## src/rtl/apf_wishbone_mem_slave.sv

```systemverilog
// Wishbone classic single-beat slave that forwards accesses inside one address
// window to a ready/valid word-memory port. Out-of-window or stalled accesses
// terminate with wb_err_o; a read abandoned by the master is drained so its late
// return is never attributed to a later transfer.

module apf_wishbone_mem_slave #(
   parameter logic [29:0] ADDR_BASE      = 30'h0,
   parameter logic [29:0] ADDR_WORDS     = 30'h0040_0000,
   parameter int unsigned TIMEOUT_CYCLES = 255
) (
   input  logic        clk_sys_i,
   input  logic        reset_n_i,

   // Wishbone slave
   input  logic [29:0] wb_adr_i,
   input  logic [31:0] wb_dat_w_i,
   input  logic [3:0]  wb_sel_i,
   input  logic        wb_cyc_i,
   input  logic        wb_stb_i,
   input  logic        wb_we_i,
   input  logic [2:0]  wb_cti_i,
   input  logic [1:0]  wb_bte_i,
   output logic [31:0] wb_dat_r_o,
   output logic        wb_ack_o,
   output logic        wb_err_o,

   // Word-memory request/return port
   output logic [23:0] mem_addr_o,
   output logic        mem_wr_o,
   output logic        mem_rd_o,
   output logic [31:0] mem_wdata_o,
   output logic [3:0]  mem_be_o,
   input  logic        mem_ready_i,
   input  logic        mem_rvalid_i,
   input  logic [31:0] mem_rdata_i
);

   typedef enum logic [2:0] {
      StIdle,
      StIssue,
      StWaitRd,
      StResp,
      StErr,
      StDrain
   } state_e;

   // Window compare is done one bit wider so base + size never wraps at 2^30.
   localparam logic [30:0] BaseExt     = {1'b0, ADDR_BASE};
   localparam logic [30:0] WordsExt    = {1'b0, ADDR_WORDS};
   // Counter starts at 0 in the first ISSUE cycle, so this value marks the
   // TIMEOUT_CYCLES-th busy cycle.
   localparam logic [7:0]  TimeoutLast = 8'(TIMEOUT_CYCLES - 1);

   state_e      state_q, state_d;

   logic        we_q, we_d;
   logic [7:0]  cnt_q, cnt_d;
   logic [23:0] mem_addr_q, mem_addr_d;
   logic [31:0] mem_wdata_q, mem_wdata_d;
   logic [3:0]  mem_be_q, mem_be_d;
   logic        mem_wr_q, mem_wr_d;
   logic        mem_rd_q, mem_rd_d;
   logic        wb_ack_q, wb_ack_d;
   logic        wb_err_q, wb_err_d;
   logic [31:0] wb_dat_r_q, wb_dat_r_d;

   logic [30:0] adr_ext;
   logic [30:0] adr_off;
   logic        win_hit;
   logic        wb_req;
   logic        null_write;
   logic        accept;
   logic        timeout;

   // Cycle-type and burst hints carry no meaning here; every access is one beat.
   logic        unused_ok;
   assign unused_ok = ^{wb_cti_i, wb_bte_i, adr_off[30:24]};

   assign adr_ext    = {1'b0, wb_adr_i};
   assign adr_off    = adr_ext - BaseExt;
   assign win_hit    = (adr_ext >= BaseExt) && (adr_off < WordsExt);
   assign wb_req     = wb_cyc_i & wb_stb_i;
   assign null_write = wb_we_i && (wb_sel_i == 4'h0);
   assign accept     = (state_q == StIdle) && wb_req && win_hit && !null_write;
   assign timeout    = (cnt_q == TimeoutLast);

   // State register.
   always_ff @(posedge clk_sys_i or negedge reset_n_i) begin
      if (!reset_n_i) begin
         state_q <= StIdle;
      end else begin
         state_q <= state_d;
      end
   end

   // Next-state decode.
   always_comb begin
      state_d = state_q;
      unique case (state_q)
         StIdle: begin
            if (wb_req) begin
               if (!win_hit) begin
                  state_d = StErr;
               end else if (null_write) begin
                  state_d = StResp;
               end else begin
                  state_d = StIssue;
               end
            end
         end
         StIssue: begin
            // An accepted request has reached memory even if the master has
            // just left; a read in that case still has a return to absorb.
            if (mem_ready_i) begin
               if (we_q) begin
                  state_d = wb_cyc_i ? StResp : StIdle;
               end else begin
                  state_d = wb_cyc_i ? StWaitRd : StDrain;
               end
            end else if (!wb_cyc_i) begin
               state_d = StIdle;
            end else if (timeout) begin
               state_d = StErr;
            end
         end
         StWaitRd: begin
            // Arrived data takes priority over both abort and timeout.
            if (mem_rvalid_i) begin
               state_d = wb_cyc_i ? StResp : StIdle;
            end else if (!wb_cyc_i) begin
               state_d = StDrain;
            end else if (timeout) begin
               state_d = StErr;
            end
         end
         StDrain: begin
            if (mem_rvalid_i || timeout) begin
               state_d = StIdle;
            end
         end
         StResp: state_d = StIdle;
         StErr:  state_d = StIdle;
         default: state_d = StIdle;
      endcase
   end

   // Next values of the registered outputs and request latches.
   always_comb begin
      we_d        = we_q;
      mem_addr_d  = mem_addr_q;
      mem_wdata_d = mem_wdata_q;
      mem_be_d    = mem_be_q;
      wb_dat_r_d  = wb_dat_r_q;

      if (accept) begin
         we_d        = wb_we_i;
         mem_addr_d  = adr_off[23:0];
         mem_wdata_d = wb_dat_w_i;
         mem_be_d    = wb_sel_i;
      end

      // Only a return seen in WAIT_RD is ours; DRAIN discards it.
      if ((state_q == StWaitRd) && mem_rvalid_i) begin
         wb_dat_r_d = mem_rdata_i;
      end

      if (state_q == StIdle) begin
         cnt_d = 8'd0;
      end else if ((state_q == StIssue) || (state_q == StWaitRd) || (state_q == StDrain)) begin
         cnt_d = cnt_q + 8'd1;
      end else begin
         cnt_d = cnt_q;
      end

      // Strobes follow the state being entered so they are registered.
      mem_wr_d = (state_d == StIssue) && we_d;
      mem_rd_d = (state_d == StIssue) && !we_d;
      wb_ack_d = (state_d == StResp);
      wb_err_d = (state_d == StErr);
   end

   // Output and datapath registers.
   always_ff @(posedge clk_sys_i or negedge reset_n_i) begin
      if (!reset_n_i) begin
         we_q        <= 1'b0;
         cnt_q       <= 8'd0;
         mem_addr_q  <= 24'd0;
         mem_wdata_q <= 32'd0;
         mem_be_q    <= 4'd0;
         mem_wr_q    <= 1'b0;
         mem_rd_q    <= 1'b0;
         wb_ack_q    <= 1'b0;
         wb_err_q    <= 1'b0;
         wb_dat_r_q  <= 32'd0;
      end else begin
         we_q        <= we_d;
         cnt_q       <= cnt_d;
         mem_addr_q  <= mem_addr_d;
         mem_wdata_q <= mem_wdata_d;
         mem_be_q    <= mem_be_d;
         mem_wr_q    <= mem_wr_d;
         mem_rd_q    <= mem_rd_d;
         wb_ack_q    <= wb_ack_d;
         wb_err_q    <= wb_err_d;
         wb_dat_r_q  <= wb_dat_r_d;
      end
   end

   assign wb_dat_r_o  = wb_dat_r_q;
   assign wb_ack_o    = wb_ack_q;
   assign wb_err_o    = wb_err_q;
   assign mem_addr_o  = mem_addr_q;
   assign mem_wr_o    = mem_wr_q;
   assign mem_rd_o    = mem_rd_q;
   assign mem_wdata_o = mem_wdata_q;
   assign mem_be_o    = mem_be_q;

endmodule

```

## config.mk

```make
export PLATFORM = ihp-sg13g2
export DESIGN_NAME = apf_wishbone_mem_slave
export DESIGN_NICKNAME = d
export VERILOG_FILES = /design/src/rtl/apf_wishbone_mem_slave.sv
export SDC_FILE = /design/constraint.sdc
export NUM_CORES = 1
export LEC_CHECK = 0
export BUFFER_PORTS_ARGS = -buffer_cell sg13g2_buf_2
export CAP_MARGIN = 0
export CORE_ASPECT_RATIO = 1.2
export CORE_MARGIN = 20
export CORE_UTILIZATION = 42
export DETAILED_ROUTE_END_ITERATION = 12
export PLACE_DENSITY = 0.72
export SETUP_SLACK_MARGIN = 0.1
export SLEW_MARGIN = 0
export SYNTH_ARGS = -nofsm -noshare
export SYNTH_HDL_FRONTEND = slang
export SYNTH_SLANG_ARGS = --single-unit
export TNS_END_PERCENT = 10
```

## constraint.sdc

```tcl
create_clock -name clk_sys_i -period 3.7 [get_ports clk_sys_i]
set_clock_uncertainty 0.2 [all_clocks]
set_input_delay 0.74 -clock clk_sys_i [delete_from_list [all_inputs] [get_ports clk_sys_i]]
set_output_delay 0.74 -clock clk_sys_i [all_outputs]
set_load 0.05 [all_outputs]
```

=== Yosys cells after proc, flatten, opt, wreduce, memory -nomap -nowiden ===
Index checks and enable logic that the tools add are counted.

* Output and inout bits: 96
* Logic and storage cells: 52
* Input bits: 110
* Flip-flop bits (word level): 108

* Order comparisons: 1
* $add $sub $neg: 1
* Reductions and logical operators: 15
* Multiplexer cells: 16
* Bitwise gates (word level): 1
* Equal/unequal tests: 7

{| class="wikitable"
|+ Operator list
! cell !! count
|-
| $lt A30 B23 Y1 const B || 1
|-
| $mux W3 || 10
|-
| $mux W8 || 2
|-
| $pmux W3 S4 || 1
|-
| $add A8 B1 Y8 const B || 1
|-
| $eq A8 B8 Y1 const B || 1
|-
| $logic_and A1 B1 Y1 || 7
|-
| $eq A3 B1 Y1 const B || 2
|-
| $eq A3 B2 Y1 const B || 2
|-
| $eq A3 B3 Y1 const B || 2
|-
| $logic_not A4 Y1 || 1
|-
| $mux W2 || 2
|-
| $logic_not A3 Y1 || 1
|-
| $logic_or A1 B1 Y1 || 3
|-
| $logic_not A1 Y1 || 2
|-
| $reduce_bool A2 Y1 || 1
|-
| $and A1 B1 Y1 || 1
|-
| $mux W1 || 1
|}

=== Longest topological paths before layout ===
Gate-level depths: netlist of run 1.

* Word-level depth: 8
* Mapped depth: 8
* Mapped depth without buffers: 6

=== Worst setup path before layout of run 1 ===
Ideal clock, no wire load.

* Kind: input-to-reg
* From: in wb_adr_i[26]
* To: reg mem_addr_q[0], in the netlist mem_addr_o[0]
* Path slack: 1.763 ns
* Stages: 6
* Path buffers: 2
* Library setup time: 0.121 ns
* Data required time: 3.379 ns
* Arrival: 1.616 ns
* Cell sequence: or4_1 > nor4_2 > nand2_1 > buf_4 > buf_8 > mux2_1

* Word-level cells in the longest chain between the ends: 3

{| class="wikitable"
|+ Ends and longest elaborated chain
! item !! line !! RTL
|-
| start: declaration || 15 || <nowiki>input logic [29:0] wb_adr_i,</nowiki>
|-
| $lt A30 B23 Y1 || 81 || <nowiki>assign win_hit = (adr_ext >= BaseExt) && (adr_off < WordsExt);</nowiki>
|-
| $logic_and A1 B1 Y1 (2 in series) || 84 || <nowiki>assign accept = (state_q == StIdle) && wb_req && win_hit && !null_write;</nowiki>
|-
| end signal: assignment || 198 || <nowiki>mem_addr_q <= mem_addr_d;</nowiki>
|-
| end: declaration || 58 || <nowiki>logic [23:0] mem_addr_q, mem_addr_d;</nowiki>
|}

No other way between the ends.
A chain may end at the register's enable or synchronous reset.

=== Worst setup path after layout of run 1 ===
* From: in wb_adr_i[26]
* To: reg mem_wdata_q[25], in the netlist mem_wdata_o[25]

* Word-level cells in the longest chain between the ends: 3

{| class="wikitable"
|+ Ends and longest elaborated chain
! item !! line !! RTL
|-
| $lt A30 B23 Y1 || 81 ||
|-
| $logic_and A1 B1 Y1 (2 in series) || 84 ||
|-
| end signal: assignment || 199 || <nowiki>mem_wdata_q <= mem_wdata_d;</nowiki>
|-
| end: declaration || 59 || <nowiki>logic [31:0] mem_wdata_q, mem_wdata_d;</nowiki>
|}

No other way between the ends.

==> results of run 1 <==
[power breakdown]
part / total [mW] / internal [mW] / switching, mW
combinational: 0.644 / 0.223 / 0.421
clock: 0.967 / 0.650 / 0.317
sequential: 1.90 / 1.84 / 0.0637
total: 3.51 / 2.71 / 0.801
[logic make-up after synthesis]
family	Yosys count	synth area share [%]
AO/OA/AOI/OAI	17	2.26
XOR/XNOR	6	1.09
buffers and inverters	19	3.30
flip-flops	108	66.0
multiplexers	90	20.4
AND/OR/NAND/NOR	58	6.99
[cell usage after synthesis (all sizes together) (3+ instances only)]
cell type and instances:
a21oi 6, a221oi 3, a22oi 4, and2 6, buf 13, dfrbpq 108, inv 6, mux2 90
nand2 6, nand2b 4, nand3 4, nand4 3, nor2 12, nor2b 7, o21ai 3, or2 3
xor2 4
[sequential cells by signal, summed over array words and instances, names as in the netlist, 3 cells and up]
name	count
wb_dat_r_o	32
mem_be_o	4
cnt_q	8
state_q	3
mem_addr_o	24
mem_wdata_o	32
[metrics by stage]
stage	utilization, %	hold slack, ns	instance area, um^2
4_1_cts	57.4	0.0756	10600
3_3_place_gp	53.2	0.0650	9860
5_1_grt	57.4	0.0891	10600
2_1_floorplan	-	0.0811	8020
6_report	57.4	0.0704	10600
3_5_place_dp	53.2	0.0669	9870
[metal layers]
layer   global-route usage [%]  vias up
Metal1                       -     1634
Metal4                       0        2
Metal3                    11.1       23
Metal5                       0        -
Metal2                    19.3     1502
[layout make-up]
type	instances	area [um^2]	share of cell area, %
clock inverters	4	21.8	0.205
multi-input cells	171	2460	23.1
repair buffers	237	2080	19.6
flip-flops and latches	108	5290	49.7
inverters	6	32.7	0.307
clock buffers	17	749	7.04
[critical path: stages]
cell and delay (ns):
buf_2 0.06, or4_1 0.22, nor4_2 0.28, nand2_1 0.22, buf_1 0.20, buf_2 0.12, buf_1 0.19, mux2_1 0.19
[worst max path at each step]
stage | slack [ns] | cells past startpoint | endpoint | start
3_5_place_dp | 1.12 | 8 | mem_wdata_o[25] | wb_adr_i[26]
4_1_cts | 1.43 | 8 | mem_wdata_o[25] | wb_adr_i[26]
2_1_floorplan | 1.76 | 6 | mem_addr_o[0] | wb_adr_i[26]
3_3_place_gp | 1.24 | 7 | mem_addr_o[17] | wb_adr_i[26]
6_report | 1.46 | 8 | mem_wdata_o[25] | wb_adr_i[26]
5_1_grt | 1.31 | 8 | mem_wdata_o[13] | wb_adr_i[26]
==> reports/metrics.cfg, run 1 <==
[detailed_routing]
firstDrtPassIters=4
routed-wl-metal4_um=119
drt_iter0_drc=127
routedWlPerCell_um=32.4
ant_nets=0
routed_wl_um=17600
drcViolationCount=0
metal3_length_um=7570
vias=3161
viasPerCell=5.82
top_layer=Metal5
metal2_length_um=9920

[critical_path]
cp_max_fo=8
path_class=primary input to flip-flop
cp.arrival_ns=2.21
r2r-end=mem_wdata_o[25]
worstSetupEndpointType=flip-flop
reg2regPathDepth=8
required_ns=3.67
r2r_setup_slack_ns=1.65
start_kind=primary input
r2r_start=state_q[2]

[min_path]
hold_depth=1
holdPathEnd=mem_addr_o[23]
hp-class=flip-flop to flip-flop
min_from=mem_addr_o[23]

[floorplanning]
start_util_pct=43.2
ios=206
coreArea_mm2=0.0185
tapCellCount=0
design.die.area_mm2=0.0318
die_x_um=166
die_h_um=191
row_count=39

[clocking]
clk_path_buf_depth=2
clock_sinks=108
clk_pin_slew_ns=0.03
post-cts-setup-buffer-count=0
ctsHtreeMaxLevel=4
clock_latency_ns=0.29
cts_tree=built
cts_resized=0
cts_root_buf=buf_8
numCtsBuffers=17
cts_hold_buf=0

[synth]
syn_nets=408
syn_area_per_cell_um2=26.9
synthCells=298
ys_seq_area_share_pct=66.0
synth_area_leader_cell=dfrbpq_1
yosys-top-cells-area=dfrbpq_1 66%, mux2_1 20%, buf_8 2.4%
synth_area_mm2=0.00802
synth_cell_types=33
synth_ff_type=dfrbpq_1
ys_warn_count=1
synth_top_area_share_pct=66.0
yosys_register_bits=108

[timing]
hold_viol=0
setup_viol=0
setup_slack_ns=1.46
drv_fanout=1
period_needed_ns=2.24
timing.fmax_mhz=446
rsz0062_at_grt=no
final_max_slew_viol_count=0
fin_setup_tns_ns=0
slew_headroom_pct=86.0
tightest_slew_ns=0.351
finalCritPeriodShare_pct=60.5

[finish]
final_cells=543
num_antenna_cells=0
layout_common_cells=201 x buf_2, 108 x dfrbpq_1, 90 x mux2_1
nFillCells=939
drive_gt1_share_pct=41.1
layout_commonest_cell=buf_2
final_nets=651
syn2layout_area_growth_pct=32.7

[placement]
hpwl_um=14700
place_inst=522
place_ws_ns=1.12
gp_congestion=0.611
portBuffers=200

[grt]
grt_max_degree=17
grt_pass1_wl_um=25600
grt.total_usage_pct=7.34
overflow=0
first_global_vias=3391
antenna_found_initial=0

[power]
total_leakage_power_nw=579
finalPower_mw=3.51
ir_drop_mv=5.00
power.density_mw_per_mm2=330

[run_status]
status=complete, but fails checks
violations=fanout limit

[run]
maxCapViolCount=0

(Power assumes the default switching activity.)
==> run 2, diff against run 1 <==
--- a/config.mk
+++ b/config.mk
@@ -5,6 +5,7 @@
 export SDC_FILE = /design/constraint.sdc
 export NUM_CORES = 1
 export LEC_CHECK = 0
+export ABC_AREA = 1
 export BUFFER_PORTS_ARGS = -buffer_cell sg13g2_buf_2
 export CAP_MARGIN = 0
 export CORE_ASPECT_RATIO = 1.2
==> constraint.sdc (replaced) <==
create_clock -name clk_sys_i -period 2.3 [get_ports clk_sys_i]
set_clock_uncertainty 0.2 [all_clocks]
set_input_delay 0.46 -clock clk_sys_i [delete_from_list [all_inputs] [get_ports clk_sys_i]]
set_output_delay 0.46 -clock clk_sys_i [all_outputs]
set_load 0.05 [all_outputs]
==> run 2 against run 1 <==
  * The flow still finishes with violations (fanout limit)
  * Synthesized cell count increased by 6.7%
  * First-iteration DRC count increased by 13%
  * Sequential share of layout area about the same
  * Register-to-register slack worse by 1.1 ns
  * Highest routed layer is now Metal4
  * Critical endpoint is now mem_wdata_o[2]
  * Final cell count grew 3.3%
  * Critical path depth unchanged
  * Hold slack better by 0.0031 ns
  * Synthesized area fell by 0.34%
  * Clock power rose by 62%
==> reports/metrics.cfg, run 2 <==
[detailed_routing]
viasPerCell=5.59  ; -4.0%
drt_iter0_drc=144  ; +13%
drcViolationCount=0  ; unchanged
routed_wl_um=17400  ; -1.5%
routedWlPerCell_um=30.9  ; -4.7%
vias=3136  ; -0.79%
firstDrtPassIters=4  ; unchanged
ant_nets=0  ; unchanged

[critical_path]
required_ns=2.28  ; -1.39 ns
path_class=flip-flop to flip-flop
r2r_setup_slack_ns=0.56  ; -1.09 ns
cp.arrival_ns=1.72  ; -0.49 ns
start_kind=flip-flop
cp_max_fo=7  ; -1
r2r-end=mem_wdata_o[2]
r2r_start=state_q[0]
reg2regPathDepth=8  ; unchanged
worstSetupEndpointType=flip-flop

[power]
combPwrFrac_pct=5.4  ; -13 points
power.density_mw_per_mm2=417  ; +26%
p_int_mw=3.75  ; +38%
netSwitchingPower_mw=0.681  ; -15%
pwr-share-seq_pct=59.2  ; +5.0 points
clockPowerShare_pct=35.4  ; +7.9 points
switching_share_pct=15.4  ; -7.4 points
ir_drop_mv=4.63  ; -7.5%
total_leakage_power_nw=574  ; -0.80%

[synth]
yosys_register_bits=108  ; unchanged
ys_warn_count=1  ; unchanged
syn_area_per_cell_um2=25.1  ; -6.6%
syn_nets=428  ; +4.9%
yosys-top-cells-area=dfrbpq_1 66%, mux2_1 20%, nand2_1 2.4%
ys_seq_area_share_pct=66.2  ; +0.22 points
synth_area_leader_cell=dfrbpq_1
synth_top_area_share_pct=66.2  ; +0.22 points
synth_ff_type=dfrbpq_1
synth_area_mm2=0.00799  ; -0.34%
synthCells=318  ; +6.7%
synth_cell_types=23  ; -30%
synth.most_common_cell=dfrbpq_1
yosys-top-cells-count=108 x dfrbpq_1, 86 x mux2_1, 26 x nand2_1, 21 x nor2_1, 17 x a21oi_1

[floorplanning]
row_count=39  ; unchanged
die_h_um=191  ; -0.14%
design.die.area_mm2=0.0317  ; -0.27%
die_x_um=166  ; -0.13%
start_util_pct=43.3  ; about the same
tapCellCount=0  ; unchanged
coreArea_mm2=0.0185  ; -0.38%
ios=206  ; unchanged

[placement]
gp_congestion=0.599  ; -2.0%
portBuffers=200  ; unchanged
place_ws_ns=0.286  ; -0.835 ns
hpwl_um=14100  ; -3.8%

[clocking]
cts_tree=built
cts_hold_buf=0  ; unchanged
post-cts-setup-buffer-count=0  ; unchanged
cts_resized=0  ; unchanged
ctsHtreeMaxLevel=4  ; unchanged
clock_latency_ns=0.29  ; about the same
clk_pin_slew_ns=0.03  ; about the same
clk_path_buf_depth=2  ; unchanged
clock_sinks=108  ; unchanged
numCtsBuffers=17  ; unchanged
cts_root_buf=buf_8

[grt]
first_global_vias=3419  ; +0.83%
grt_pass1_wl_um=25600  ; about the same
overflow=0  ; unchanged
grt_max_degree=17  ; unchanged
grt.total_usage_pct=7.37  ; +0.032 points
antenna_found_initial=0  ; unchanged

[min_path]
hp-class=flip-flop to flip-flop
hold_depth=1  ; unchanged
min_from=mem_addr_o[23]
holdPathEnd=mem_addr_o[23]

[finish]
layout_commonest_cell=buf_2
num_antenna_cells=0  ; unchanged
layout_common_cells=206 x buf_2, 108 x dfrbpq_1, 86 x mux2_1
final_nets=669  ; +2.8%
drive_gt1_share_pct=42.2  ; +1.2 points
nFillCells=924  ; -1.6%
syn2layout_area_growth_pct=33.1

[timing]
final_max_slew_viol_count=0  ; unchanged
setup_viol=0  ; unchanged
drv_fanout=1  ; unchanged
rsz0062_at_grt=no
slew_headroom_pct=88.5  ; +2.5 points
hold_viol=0  ; unchanged
period_needed_ns=1.74
fin_setup_tns_ns=0  ; unchanged
setup_slack_ns=0.556  ; -0.904 ns
finalCritPeriodShare_pct=75.8
timing.fmax_mhz=573
tightest_slew_ns=0.290  ; -0.0619 ns

[run_status]
status=complete, but fails checks
violations=fanout limit

[run]
maxCapViolCount=0  ; unchanged

==> run 2: logic make-up after synthesis <==
| family | synth area share, % |
|---|---|
| mux | 20.0 |
| buf+inv | 3.56 |
| flops | 66.2 |
| simple gates | 7.74 |
| compound gates | 2.45 |
==> run 2: area by class of cell <==
cell class                 count  area, um^2  area share, %
inverter                      15        90.7          0.853
timing repair buffer         233        2060           19.4
sequential                   108        5290           49.8
clock buffer                  17         749           7.05
multi-input combinational    184        2410           22.7
clock inverter                 4        21.8          0.205
==> run 2: power groups by stage <==
| stage | Sequential (mW) | Clock (mW) | Combinational, mW |
|---|---|---|---|
| after floorplan | 2.71 | 0 | 0.0418 |
| after global placement | 2.65 | 0 | 0.236 |
| after detailed placement | 2.65 | 0 | 0.240 |
| after CTS | 2.62 | 1.59 | 0.242 |
| after global routing | 2.63 | 1.66 | 0.257 |
| final | 2.62 | 1.57 | 0.240 |
==> run 2: per-layer routing <==
layer   vias up  part of all wire, %  track usage (%)  routed length (um)
Metal5        -                    0                0                   0
Metal2     1437                   58             19.8               10000
Metal1     1655                    -                -                   -
Metal4        0                  1.5                0                 257
Metal3       44                   41             10.8                7080
==> run 2: worst max-delay path: stages (launching register included) <==
cell	delay, ns
dfrbpq_1	0.23
nor2_2	0.11
nand2_2	0.10
nor2_2	0.08
nand2_2	0.09
nor2b_2	0.19
buf_1	0.23
buf_1	0.20
mux2_1	0.19
==> run 2: worst max-delay path by stage <==
stage / startpoint / endpoint
5_1_grt: state_q[0] / mem_wdata_o[4]
2_1_floorplan: wb_adr_i[27] / mem_addr_o[10]
3_3_place_gp: wb_adr_i[26] / mem_wdata_o[19]
3_5_place_dp: wb_adr_i[27] / mem_wdata_o[2]
6_report: state_q[0] / mem_wdata_o[2]
4_1_cts: state_q[0] / mem_wdata_o[4]
==> run 2: metrics by stage <==
stage               util (%)  instance area, um^2  hold WS, ns  power (mW)  std cells
floorplan                  -                 7990       0.0624        2.75        318
global placement        53.4                 9860       0.0666        2.88        540
detailed placement      53.4                 9860       0.0670        2.89        540
CTS                     57.6                10600       0.0756        4.46        561
global route            57.6                10600       0.0953        4.55        561
finish                  57.6                10600       0.0735        4.43        561
